**src/rtl/hazard_control.sv**
```systemverilog
// Hazard detection and pipeline hold/flush control for a 5-stage RV32I pipeline.
// Covers load-use bubbles, taken-branch flushes and data-memory wait stalls, with perf counters.
module hazard_control #(
  parameter int LOAD_LAT = 1,
  parameter int CNT_W    = 32,
  parameter int FCNT_W   = 16
) (
  input  logic              clk,
  input  logic              rst,
  input  logic [4:0]        rs1_id,
  input  logic [4:0]        rs2_id,
  input  logic              use_rs1_id,
  input  logic              use_rs2_id,
  input  logic [4:0]        rd_ex,
  input  logic              DMRdex,
  input  logic              NextPCSrc,
  input  logic              mem_req_me,
  input  logic              mem_ready_me,
  output logic              hold_pc,
  output logic              hold_ifid,
  output logic              hold_idex,
  output logic              hold_exme,
  output logic              flush_ifid,
  output logic              flush_idex,
  output logic              flush_mewb,
  output logic [CNT_W-1:0]  stall_cnt,
  output logic [FCNT_W-1:0] flush_cnt
);

  typedef enum logic [1:0] {RUN, LOAD_STALL, MEM_WAIT} state_t;

  state_t            state_q, state_d;
  logic [1:0]        load_ctr_q, load_ctr_d;
  logic [CNT_W-1:0]  stall_cnt_q;
  logic [FCNT_W-1:0] flush_cnt_q;
  logic              flush_evt;
  logic              lu_hit;
  logic              mem_wait;

  assign lu_hit = DMRdex && (rd_ex != 5'd0) &&
                  ((use_rs1_id && (rs1_id == rd_ex)) || (use_rs2_id && (rs2_id == rd_ex)));
  assign mem_wait = mem_req_me && !mem_ready_me;

  always_comb begin
    hold_pc    = 1'b0;
    hold_ifid  = 1'b0;
    hold_idex  = 1'b0;
    hold_exme  = 1'b0;
    flush_ifid = 1'b0;
    flush_idex = 1'b0;
    flush_mewb = 1'b0;
    flush_evt  = 1'b0;
    state_d    = state_q;
    load_ctr_d = load_ctr_q;

    case (state_q)
      RUN: begin
        if (mem_wait) begin
          hold_pc    = 1'b1;
          hold_ifid  = 1'b1;
          hold_idex  = 1'b1;
          hold_exme  = 1'b1;
          flush_mewb = 1'b1;
          state_d    = MEM_WAIT;
        end else if (NextPCSrc) begin
          // The ID instruction is wrong-path, so a load-use match there is moot.
          flush_ifid = 1'b1;
          flush_idex = 1'b1;
          flush_evt  = 1'b1;
        end else if (lu_hit) begin
          hold_pc    = 1'b1;
          hold_ifid  = 1'b1;
          flush_idex = 1'b1;
          if (LOAD_LAT > 1) begin
            load_ctr_d = 2'(LOAD_LAT - 1);
            state_d    = LOAD_STALL;
          end
        end
      end
      LOAD_STALL: begin
        hold_pc    = 1'b1;
        hold_ifid  = 1'b1;
        flush_idex = 1'b1;
        if (mem_wait) begin
          // Memory stall freezes the bubble count so load latency is not eaten by it.
          hold_exme  = 1'b1;
          flush_mewb = 1'b1;
        end else begin
          load_ctr_d = load_ctr_q - 2'd1;
          if (load_ctr_q == 2'd1) begin
            state_d = RUN;
          end
        end
      end
      MEM_WAIT: begin
        if (mem_wait) begin
          hold_pc    = 1'b1;
          hold_ifid  = 1'b1;
          hold_idex  = 1'b1;
          hold_exme  = 1'b1;
          flush_mewb = 1'b1;
        end else begin
          state_d = RUN;
        end
      end
      default: state_d = RUN;
    endcase

    if (rst) begin
      hold_pc    = 1'b0;
      hold_ifid  = 1'b0;
      hold_idex  = 1'b0;
      hold_exme  = 1'b0;
      flush_ifid = 1'b0;
      flush_idex = 1'b0;
      flush_mewb = 1'b0;
      flush_evt  = 1'b0;
    end
  end

  always_ff @(posedge clk) begin
    if (rst) begin
      state_q     <= RUN;
      load_ctr_q  <= 2'd0;
      stall_cnt_q <= '0;
      flush_cnt_q <= '0;
    end else begin
      state_q    <= state_d;
      load_ctr_q <= load_ctr_d;
      if (hold_pc) begin
        stall_cnt_q <= stall_cnt_q + 1'b1;
      end
      if (flush_evt && (flush_cnt_q != '1)) begin
        flush_cnt_q <= flush_cnt_q + 1'b1;
      end
    end
  end

  assign stall_cnt = stall_cnt_q;
  assign flush_cnt = flush_cnt_q;

endmodule
```
**config.mk**
```make
export PLATFORM = asap7
export DESIGN_NAME = hazard_control
export DESIGN_NICKNAME = d
export VERILOG_FILES = /design/src/rtl/hazard_control.sv
export SDC_FILE = /design/constraint.sdc
export NUM_CORES = 1
export LEC_CHECK = 0
export BUFFER_PORTS_ARGS = -buffer_cell BUFx2_ASAP7_75t_R
export CAP_MARGIN = 20
export CORE_ASPECT_RATIO = 2
export CORE_MARGIN = 1
export CORE_UTILIZATION = 54
export CORNER = BC
export CTS_CLUSTER_SIZE = 14
export DETAILED_ROUTE_END_ITERATION = 12
export GPL_TIMING_DRIVEN = 0
export HOLD_SLACK_MARGIN = 3.0
export PLACE_DENSITY = 0.79
export SLEW_MARGIN = 20
export SYNTH_ARGS = -nofsm -noshare
export SYNTH_HDL_FRONTEND = slang
export SYNTH_SLANG_ARGS = --single-unit
export TNS_END_PERCENT = 20
```
**constraint.sdc**
```tcl
# times in ps, capacitances in fF
create_clock -name clk -period 290 [get_ports clk]
set_input_delay 0 -clock clk [delete_from_list [all_inputs] [get_ports clk]]
set_output_delay 0 -clock clk [all_outputs]
set_load 2 [all_outputs]
```
==> metrics.txt, run 1 <==
crit path DAT=278 ps; buffer count from post-CTS setup fixing=0; GRT Overall Usage=roughly a tenth; crit-path max cell delay=49 ps; final worst path period share=82.9%; ANT nets after route=0; CTS Buf Count=5; internal reg-to-reg setup slack=~50 ps; status=finished clean; largest net degree at the start of global routing=17; Core Rows=44; Initial Util=a little under three fifths; Mapped Cells=about 330; max-cap viol count=0; CTS tree=built; Port Buffers=between 70 and 80; Hold Path End=state_q[1]$_SDFFE_PP0P_; vias per cell=roughly 6.2; Cell Chain, Critical Path=OR5x1 -> OR4x1 -> OR5x1 -> OR4x1 -> XNOR2x1 -> AND2x4; RSZ-0062 raised after global routing=no; sequential share of the synthesized area=35.8%; worst skew pair latency=about 45 ps; Die Wd=around 8.1 um; Layout Nets=around 440; Yosys cell types=30; clock root buffer=BUFx4; Worst Hold Path Cells=5; CP delay by family, top=simple AND/OR/NAND/NOR gates; Net Count, Synth=between 300 and 400; CP Max Fanout=5; Final Max Tran Viols=0; total grt overflow=0; Setup crit end kind=flip-flop; commonest non-fill, non-tap cell in the layout=BUFx2; share of cells above drive strength 1=slightly below 40%; Final HPWL DP=691 um; ant diodes=0; #FFs+latches synth=between 40 and 50; Final TNS setup=0 ps; crit path buf inv count=0; vias in the first global route=slightly above 3000; Final Hold Fails=0; WL M4=about 62 um; worst-margin pin slew=about 47 ps; cell area after layout=around 50 um2; drt first pass iters=2; Hold WC Path Type=primary input to flip-flop; Setup Skew=between 3 and 4 ps; CTS sink count=slightly below 50; Cell Pwr Density=slightly below 10000 mW/mm2; peak supply drop=3.83 mV; DRC Markers=0; via count=3167; Synth Cell Area=39.9 um2; 1st-iter DRT viols=43; Fmax achieved=4.16 GHz; post-placement cell area=about 48 um2; Crit Path Class=flip-flop to flip-flop; Max transition margin=between 80% and 90%; Yosys top cell by area=DFFHQNx1; warnings from Yosys=1; Setup-failing EPs final=0; IO Pins=slightly below 80; clk slew on worst S/H paths=around 22 ps; Mean Syn Cell Area=0.123 um2; Worst EP required=between 300 and 400 ps; Placer Congestion=0.560; worst r2r src=flush_cnt[0]$_SDFFE_PP0P_; Die H=approximately 14 um; wire length per cell=1.74 um; FF-to-FF path depth=6; WL final=around 880 um; leak pwr=about 31 nW; CTS HTree Levels=2; Core ar.=just over 70 um2; P&R area growth vs syn=24.9%; DIE AREA=114 um2; M3 wire length=501 um; Synth top area share=between 30% and 40%; hold_sp=mem_req_me; Slowest-stage cell, CP=DFFHQNx1; clk buf depth=2; top cells by area, synth=DFFHQNx1, XNOR2x2, INVx1; commonest non-fill, non-tap cells in the layout=BUFx2, INVx1, DFFHQNx1, AND3x1, OR3x1; min cycle time layout=around 240 ps; FF-to-FF End=flush_cnt[13]$_SDFFE_PP0P_; global-route wire length before repair=approximately 1400 um; M2 WL=279 um; Setup crit start kind=flip-flop
-- registers in the layout, summed over array words and instances (netlist names) --
register and flops:
state_q 1, flush_cnt 16, stall_cnt 32
-- report_power, final --
| part | switching [mW] | internal [mW] | leakage (nW) |
|---|---|---|---|
| clock network | 0.0922 | 0.0922 | 0.968 |
| registers | 0.00144 | 0.254 | 8.08 |
| logic | 0.0252 | 0.0259 | 22.1 |
| total | 0.119 | 0.372 | 31.1 |
-- layout make-up --
type | count | area, um2
Fill cell | 407 | 21.9
Multi-Input combinational cell | 200 | 21.7
Sequential cell | 49 | 14.3
Timing Repair Buffer | 86 | 6.27
Tap cell | 88 | 2.57
Inverter | 57 | 2.51
Buffer | 19 | 1.47
Clock buffer | 6 | 0.948
Clock inverter | 2 | 0.175
-- cell families (layout without fill, tap and decap cells) --
kind of cell	Yosys count	in the layout	share of synthesized area, %
AOI/OAI and AO/OA	52	52	15.8
DFF	49	49	35.8
and+or+nand+nor	130	130	31.2
xor gates and xnor gates	18	18	7.26
buffers and inverters	76	170	9.96
-- through the flow --
step / util, % / setup slack (ps) / hold WS, ps / total power, mW / instances
2_1_floorplan: - / 59.4 / 0.00621 / 0.299 / 325
3_3_place_gp: 67.0 / 48.6 / 16.1 / 0.315 / 490
3_5_place_dp: 67.0 / 47.5 / 16.0 / 0.315 / 490
4_1_cts: 69.5 / 48.9 / 3.35 / 0.491 / 507
5_1_grt: 69.5 / 42.9 / 6.14 / 0.501 / 507
6_report: 69.5 / 49.7 / 5.92 / 0.491 / 507
-- how the worst max path moves through the flow --
stage                                    from                          to  slack [ps]  cells after the start
floorplan           flush_cnt[0]$_SDFFE_PP0P_  flush_cnt[13]$_SDFFE_PP0P_          59                      6
global placement    flush_cnt[0]$_SDFFE_PP0P_   flush_cnt[6]$_SDFFE_PP0P_          49                      7
detailed placement  flush_cnt[0]$_SDFFE_PP0P_  flush_cnt[13]$_SDFFE_PP0P_          47                      6
CTS                 flush_cnt[0]$_SDFFE_PP0P_  flush_cnt[13]$_SDFFE_PP0P_          49                      6
global route        flush_cnt[0]$_SDFFE_PP0P_   flush_cnt[6]$_SDFFE_PP0P_          43                      7
finish              flush_cnt[0]$_SDFFE_PP0P_  flush_cnt[13]$_SDFFE_PP0P_          50                      6
-- tightest hold or removal path: cells and delay by family --
family | cells | cell delay (ps)
buffers and inverters | 4 | 51
and+or+nand+nor | 1 | 11
-- Yosys cell counts --
cell and instances:
AND2x2 9, AND2x4 1, AND3x1 25, AND4x1 2, AND5x1 7, AO21x1 17, AO31x2 4, AO32x1 1
AOI211x1 3, AOI21x1 4, AOI221x1 2, BUFx2 17, BUFx3 1, BUFx6f 1, DFFHQNx1 49, INVx1 56
INVx2 1, NAND2x1 8, NAND3x1 2, NOR2x1 18, NOR3x1 1, OA211x2 7, OA21x2 4, OAI21x1 10
OR2x2 7, OR3x1 21, OR4x1 19, OR5x1 10, XNOR2x1 1, XNOR2x2 17
-- per-layer routing --
metal	up-vias	global-route usage [%]	share of wire (%)
M7	-	0	0
M6	0	0	0
M5	0	3.38	4.2
M4	40	2.47	7.0
M3	169	23.8	57
M2	1661	16.9	32
M1	1297	-	-
-- repair_timing --
| item | in CTS | in global routing |
|---|---|---|
| gates resized for setup | 0 | 0 |
| endpoints found under the hold margin | 8 | 0 |
| hold buffers | 9 | 0 |
No activity file was read; power rests on OpenSTA's default activity.
==> run 2: changes to the inputs <==
CORE_UTILIZATION = 49   (was 54)
PLACE_DENSITY = 0.76   (was 0.79)
clock period = 210 ps   (was 290 ps; I/O delays follow)
==> metrics.txt, run 2 (synthesized netlist as in run 1, its figures left out) <==
failing checks=negative setup slack; IO Pins=78 (unchanged); Core Rows=46 (+4.5%); fillers=465 (+14%); P&R area growth vs syn=30.3%; total grt overflow=0 (unchanged); WL final=923 um (+4.9%); ANT nets after route=0 (unchanged); clk buf depth=2 (unchanged); FF-to-FF End=flush_cnt[13]$_SDFFE_PP0P_; Die H=14.8 um (+4.3%); Fmax achieved=4.52 GHz (+8.6%); Port Buffers=77 (unchanged); Core ar.=78.5 um2 (+9.2%); status=finished, violations left; final worst slack=-11.3 ps (-61.0 ps); worst skew pair latency=44 ps (about the same); Hold WC Path Type=primary input to flip-flop; crit path DAT=259 ps (-19 ps); vias in the first global route=3179 (+2.1%); CTS tree=built; share of cells above drive strength 1=42.6% (+3.7 points); Setup crit end kind=flip-flop; Crit Path Class=flip-flop to flip-flop; Largest register FFs=32 (unchanged); global-route wire length before repair=1440 um (+1.5%); Worst EP required=247 ps (-80 ps); max-cap viol count=0 (unchanged); CP Max Fanout=4 (-1); Max transition margin=85.4% (+0.11 points); ant diodes=0 (unchanged); Hold Path End=state_q[1]$_SDFFE_PP0P_; multi-input combinational cell area=22.2 um2 (+2.3%); via count=3262 (+3.0%); GRT Overall Usage=9.32% (-0.42 points); Final HPWL DP=716 um (+3.7%); CTS sink count=49 (unchanged); min cycle time layout=221 ps (-19.0 ps); Worst Hold Path Cells=5 (unchanged); clk slew on worst S/H paths=21 ps (about the same); peak supply drop=3.95 mV (+3.0%); sequential cell area=14.3 um2 (+0.20%); RSZ-0062 raised after global routing=yes; 1st-iter DRT viols=54 (+26%); vias per cell=6.17 (-1.3%); Setup Skew=2.89 ps (-0.598 ps); Initial Util=50.9% (-4.7 points); Setup-failing EPs final=9 (+9); Cell Pwr Density=12300 mW/mm2 (+25%); Setup crit start kind=flip-flop; clock root buffer=BUFx4; drt first pass iters=2 (unchanged); Die Wd=8.38 um (+3.7%); hold_sp=mem_req_me; wire length per cell=1.74 um (+0.52%); DRC Markers=0 (unchanged); leak pwr=34.4 nW (+11%); Post-Place Setup Slack=-29.4 ps (-76.9 ps); worst r2r src=flush_cnt[0]$_SDFFE_PP0P_; DIE AREA=124 um2 (+8.2%); Placer Congestion=0.547 (-2.3%); largest net degree at the start of global routing=16 (-1); commonest non-fill, non-tap cells in the layout=BUFx2, INVx1, DFFHQNx1, AND3x1, OR3x1; Layout Nets=459 (+4.1%); Final Hold Fails=0 (unchanged); CTS HTree Levels=2 (unchanged); FF-to-FF path depth=6 (unchanged); worst-margin pin slew=46.9 ps (-0.352 ps); WHS=5.62 ps (-0.296 ps); Final Max Tran Viols=0 (unchanged); final worst path period share=105% (+23 points); internal reg-to-reg setup slack=-11 ps (-61 ps); CTS Buf Count=5 (unchanged); commonest non-fill, non-tap cell in the layout=BUFx2
[run 2: where the power goes]
part           internal, mW  switching, mW
logic                0.0390         0.0369
registers             0.351        0.00104
clock network        0.0948          0.119
[run 2: worst max-delay path by stage]
stage / start / cells after the start / slack, ps / endpoint
6_report: flush_cnt[0]$_SDFFE_PP0P_ / 6 / -11 / flush_cnt[13]$_SDFFE_PP0P_
5_1_grt: flush_cnt[0]$_SDFFE_PP0P_ / 6 / -18 / flush_cnt[13]$_SDFFE_PP0P_
4_1_cts: flush_cnt[3]$_SDFFE_PP0P_ / 6 / -14 / flush_cnt[13]$_SDFFE_PP0P_
3_5_place_dp: flush_cnt[2]$_SDFFE_PP0P_ / 6 / -29 / flush_cnt[13]$_SDFFE_PP0P_
3_3_place_gp: stall_cnt[7]$_SDFFE_PP0P_ / 7 / -28 / stall_cnt[30]$_SDFFE_PP0P_
2_1_floorplan: stall_cnt[6]$_SDFFE_PP0P_ / 7 / -18 / stall_cnt[30]$_SDFFE_PP0P_
[run 2: area by class of cell]
cell class                      count  area share (%)
Multi-Input combinational cell    200            42.6
Sequential cell                    49            27.5
Timing Repair Buffer              106            15.4
Tap cell                           92            5.15
Inverter                           57            4.82
Buffer                             17            2.80
Clock buffer                        6            1.43
Clock inverter                      2           0.280
[run 2: repair_timing]
item                                   CTS  global route
setup endpoints to repair               26            19
hold buffers                             9             0
gates cloned                             0             0
setup buffers                           17             3
endpoints found under the hold margin    8             0
gates resized for setup                  9             0
pin swaps                               13             9
[run 2: critical path: stages, from the launching register on]
cell,delay [ps]
DFFHQNx1,41
OR5x1,40
OR4x1,31
OR5x1,42
OR4x1,33
XNOR2x1,12
AND2x4,15
[run 2: layer usage]
layer  vias to the layer above  global-route usage, %  routed length [um]
M3                         169                   23.1                 532
M4                          40                   2.26                  72
M5                           0                   3.15                  39
M2                        1723                   15.9                 280
M7                           -                      0                   0
M6                           0                      0                   0
M1                        1330                      -                   -
[run 2: stage by stage]
stage          setup TNS (ps)  area (um2)  util (%)  total power [mW]  cells
5_1_grt                  -129        52.1      66.3             0.654    529
3_5_place_dp             -350        48.6      61.9             0.436    494
4_1_cts                 -62.6        51.8      66.0             0.643    526
2_1_floorplan            -107        40.3         -             0.414    325
6_report                -49.9        52.1      66.3             0.642    529
3_3_place_gp             -316        48.6      61.9             0.435    494
==> run 3: changes to the inputs <==
SKIP_CTS_REPAIR_TIMING = 1   (was default)
==> metrics.txt, run 3 (synthesized netlist as in run 1, its figures left out) <==
min cycle time layout=228 ps (+6.77 ps); Net Sw Frac=24.5% (-0.050 points); Final Max Tran Viols=0 (unchanged); Setup-failing EPs final=16 (+7); clock share of power=33.4% (about the same); GR Layer Usage M2=15.2% (-0.74 points); post-placement cell area=48.6 um2 (unchanged); Cell Chain, Critical Path=OR5x1 -> OR4x1 -> OR5x1 -> OR4x1 -> XNOR2x1 -> AND2x4; Switch Pwr=0.157 mW (-0.42%); RSZ-0062 raised after global routing=yes; clock root buffer=BUFx4; grt M3 use=21.8% (-1.2 points); Port Buffers=77 (unchanged); Max transition margin=85.0% (-0.32 points); crit-path max cell delay=44 ps (+3 ps); failing checks=negative setup slack; clk buf depth=2 (unchanged); Worst EP required=248 ps (about the same); Reg power frac=55.0% (+0.2 points); ANT nets after route=0 (unchanged); CP Max Fanout=5 (+1); worst skew pair latency=44 ps (about the same); max-cap viol count=0 (unchanged); worst-margin pin slew=47.9 ps (+1.03 ps); Die Wd=8.38 um (unchanged); Setup crit end kind=flip-flop; CTS tree=built; Layout Nets=460 (+0.22%); vias in the first global route=3051 (-4.0%); P&R area growth vs syn=30.6%; final worst path period share=109% (+3.2 points); IO Pins=78 (unchanged); cell area after layout=52.2 um2 (+0.25%); M4 usage=2.30% (+0.034 points); drt first pass iters=3 (+1); global route hottest layer=M3; Placer Congestion=0.547 (unchanged); Cell Pwr Density=12300 mW/mm2 (-0.47%); Largest register FFs=32 (unchanged); Setup Skew=3.04 ps (+0.150 ps); 1st-iter DRT viols=76 (+41%); Fmax achieved=4.38 GHz (-3.0%); crit path DAT=266 ps (+7 ps); Core Rows=46 (unchanged); fillers=466 (+0.22%); Initial Util=50.9% (unchanged); largest net degree at the start of global routing=16 (unchanged); Die H=14.8 um (unchanged); final worst slack=-18.1 ps (-6.77 ps); Hold WC Path Type=primary input to flip-flop; WL final=919 um (-0.43%); Cells after DPL=494 (unchanged); combinational share of power=11.6% (-0.2 points); via count=3309 (+1.4%); Core ar.=78.5 um2 (unchanged); CTS sink count=49 (unchanged); clk slew on worst S/H paths=21 ps (about the same); Setup crit start kind=flip-flop; Slowest-stage cell, CP=OR5x1; GRT Overall Usage=8.90% (-0.42 points); DIE AREA=124 um2 (unchanged); CTS HTree Levels=2 (unchanged); global-route wire length before repair=1380 um (-4.3%); leak pwr=34.6 nW (+0.44%); commonest non-fill, non-tap cells in the layout=BUFx2, INVx1, DFFHQNx1, AND3x1; DRC Markers=0 (unchanged); wire length per cell=1.73 um (-0.62%); vias per cell=6.24 (+1.2%); Finished Layout Cells=530 (+0.19%); Final HPWL DP=716 um (unchanged); Internal Power=0.484 mW (-0.15%); status=finished, violations left; share of cells above drive strength 1=42.7% (+0.13 points); CTS Buf Count=5 (unchanged); ant diodes=0 (unchanged); peak supply drop=3.91 mV (-0.91%); total grt overflow=0 (unchanged); Crit Path Class=flip-flop to flip-flop; commonest non-fill, non-tap cell in the layout=BUFx2; Final Hold Fails=0 (unchanged)
[run 3: metrics by stage]
step	hold slack [ps]	total power [mW]	setup slack [ps]	TNS, ps	utilization [%]
finish	5.19	0.641	-18.1	-112	66.5
global route	5.82	0.654	-25.0	-217	66.5
CTS	-32.6	0.638	-27.0	-308	63.0
detailed placement	16.1	0.436	-29.4	-350	61.9
global placement	15.6	0.435	-27.6	-316	61.9
floorplan	0.00621	0.414	-17.9	-107	-
[run 3: final timing paths]
path,startpoint,endpoint,slack [ps],depth (start not counted)
worst min-delay path,mem_req_me,state_q[1]$_SDFFE_PP0P_,5,5
worst max register to register,flush_cnt[2]$_SDFFE_PP0P_,flush_cnt[13]$_SDFFE_PP0P_,-18,6
worst min register to register,flush_cnt[15]$_SDFFE_PP0P_,flush_cnt[15]$_SDFFE_PP0P_,39,1
worst max-delay path,flush_cnt[2]$_SDFFE_PP0P_,flush_cnt[13]$_SDFFE_PP0P_,-18,6
[run 3: routing by layer]
metal / vias to the layer above / wire length, um
M1: 1332 / -
M2: 1753 / 279
M3: 182 / 525
M4: 42 / 75
M5: 0 / 39
M6: 0 / 0
M7: - / 0
[run 3: final cells by class]
class | count | area (um2) | share of cell area (%)
multi-input combinational | 200 | 22.2 | 42.6
sequential | 49 | 14.3 | 27.4
timing repair buffer | 107 | 8.11 | 15.5
tap | 92 | 2.68 | 5.14
inverter | 57 | 2.51 | 4.81
buffer | 17 | 1.46 | 2.79
clock buffer | 6 | 0.744 | 1.42
clock inverter | 2 | 0.146 | 0.279
[run 3: power groups by stage]
stage | combinational [mW] | sequential (mW) | clock (mW)
2_1_floorplan | 0.0463 | 0.367 | 0
3_3_place_gp | 0.0678 | 0.368 | 0
3_5_place_dp | 0.0684 | 0.368 | 0
4_1_cts | 0.0685 | 0.353 | 0.216
5_1_grt | 0.0770 | 0.353 | 0.224
6_report | 0.0744 | 0.353 | 0.214
[run 3: critical path: cells and delay by family, from the launching register on]
kind,cells,cell delay (ps)
XOR/XNOR,1,12
AND/OR/NAND/NOR,5,166
flip-flops,1,43
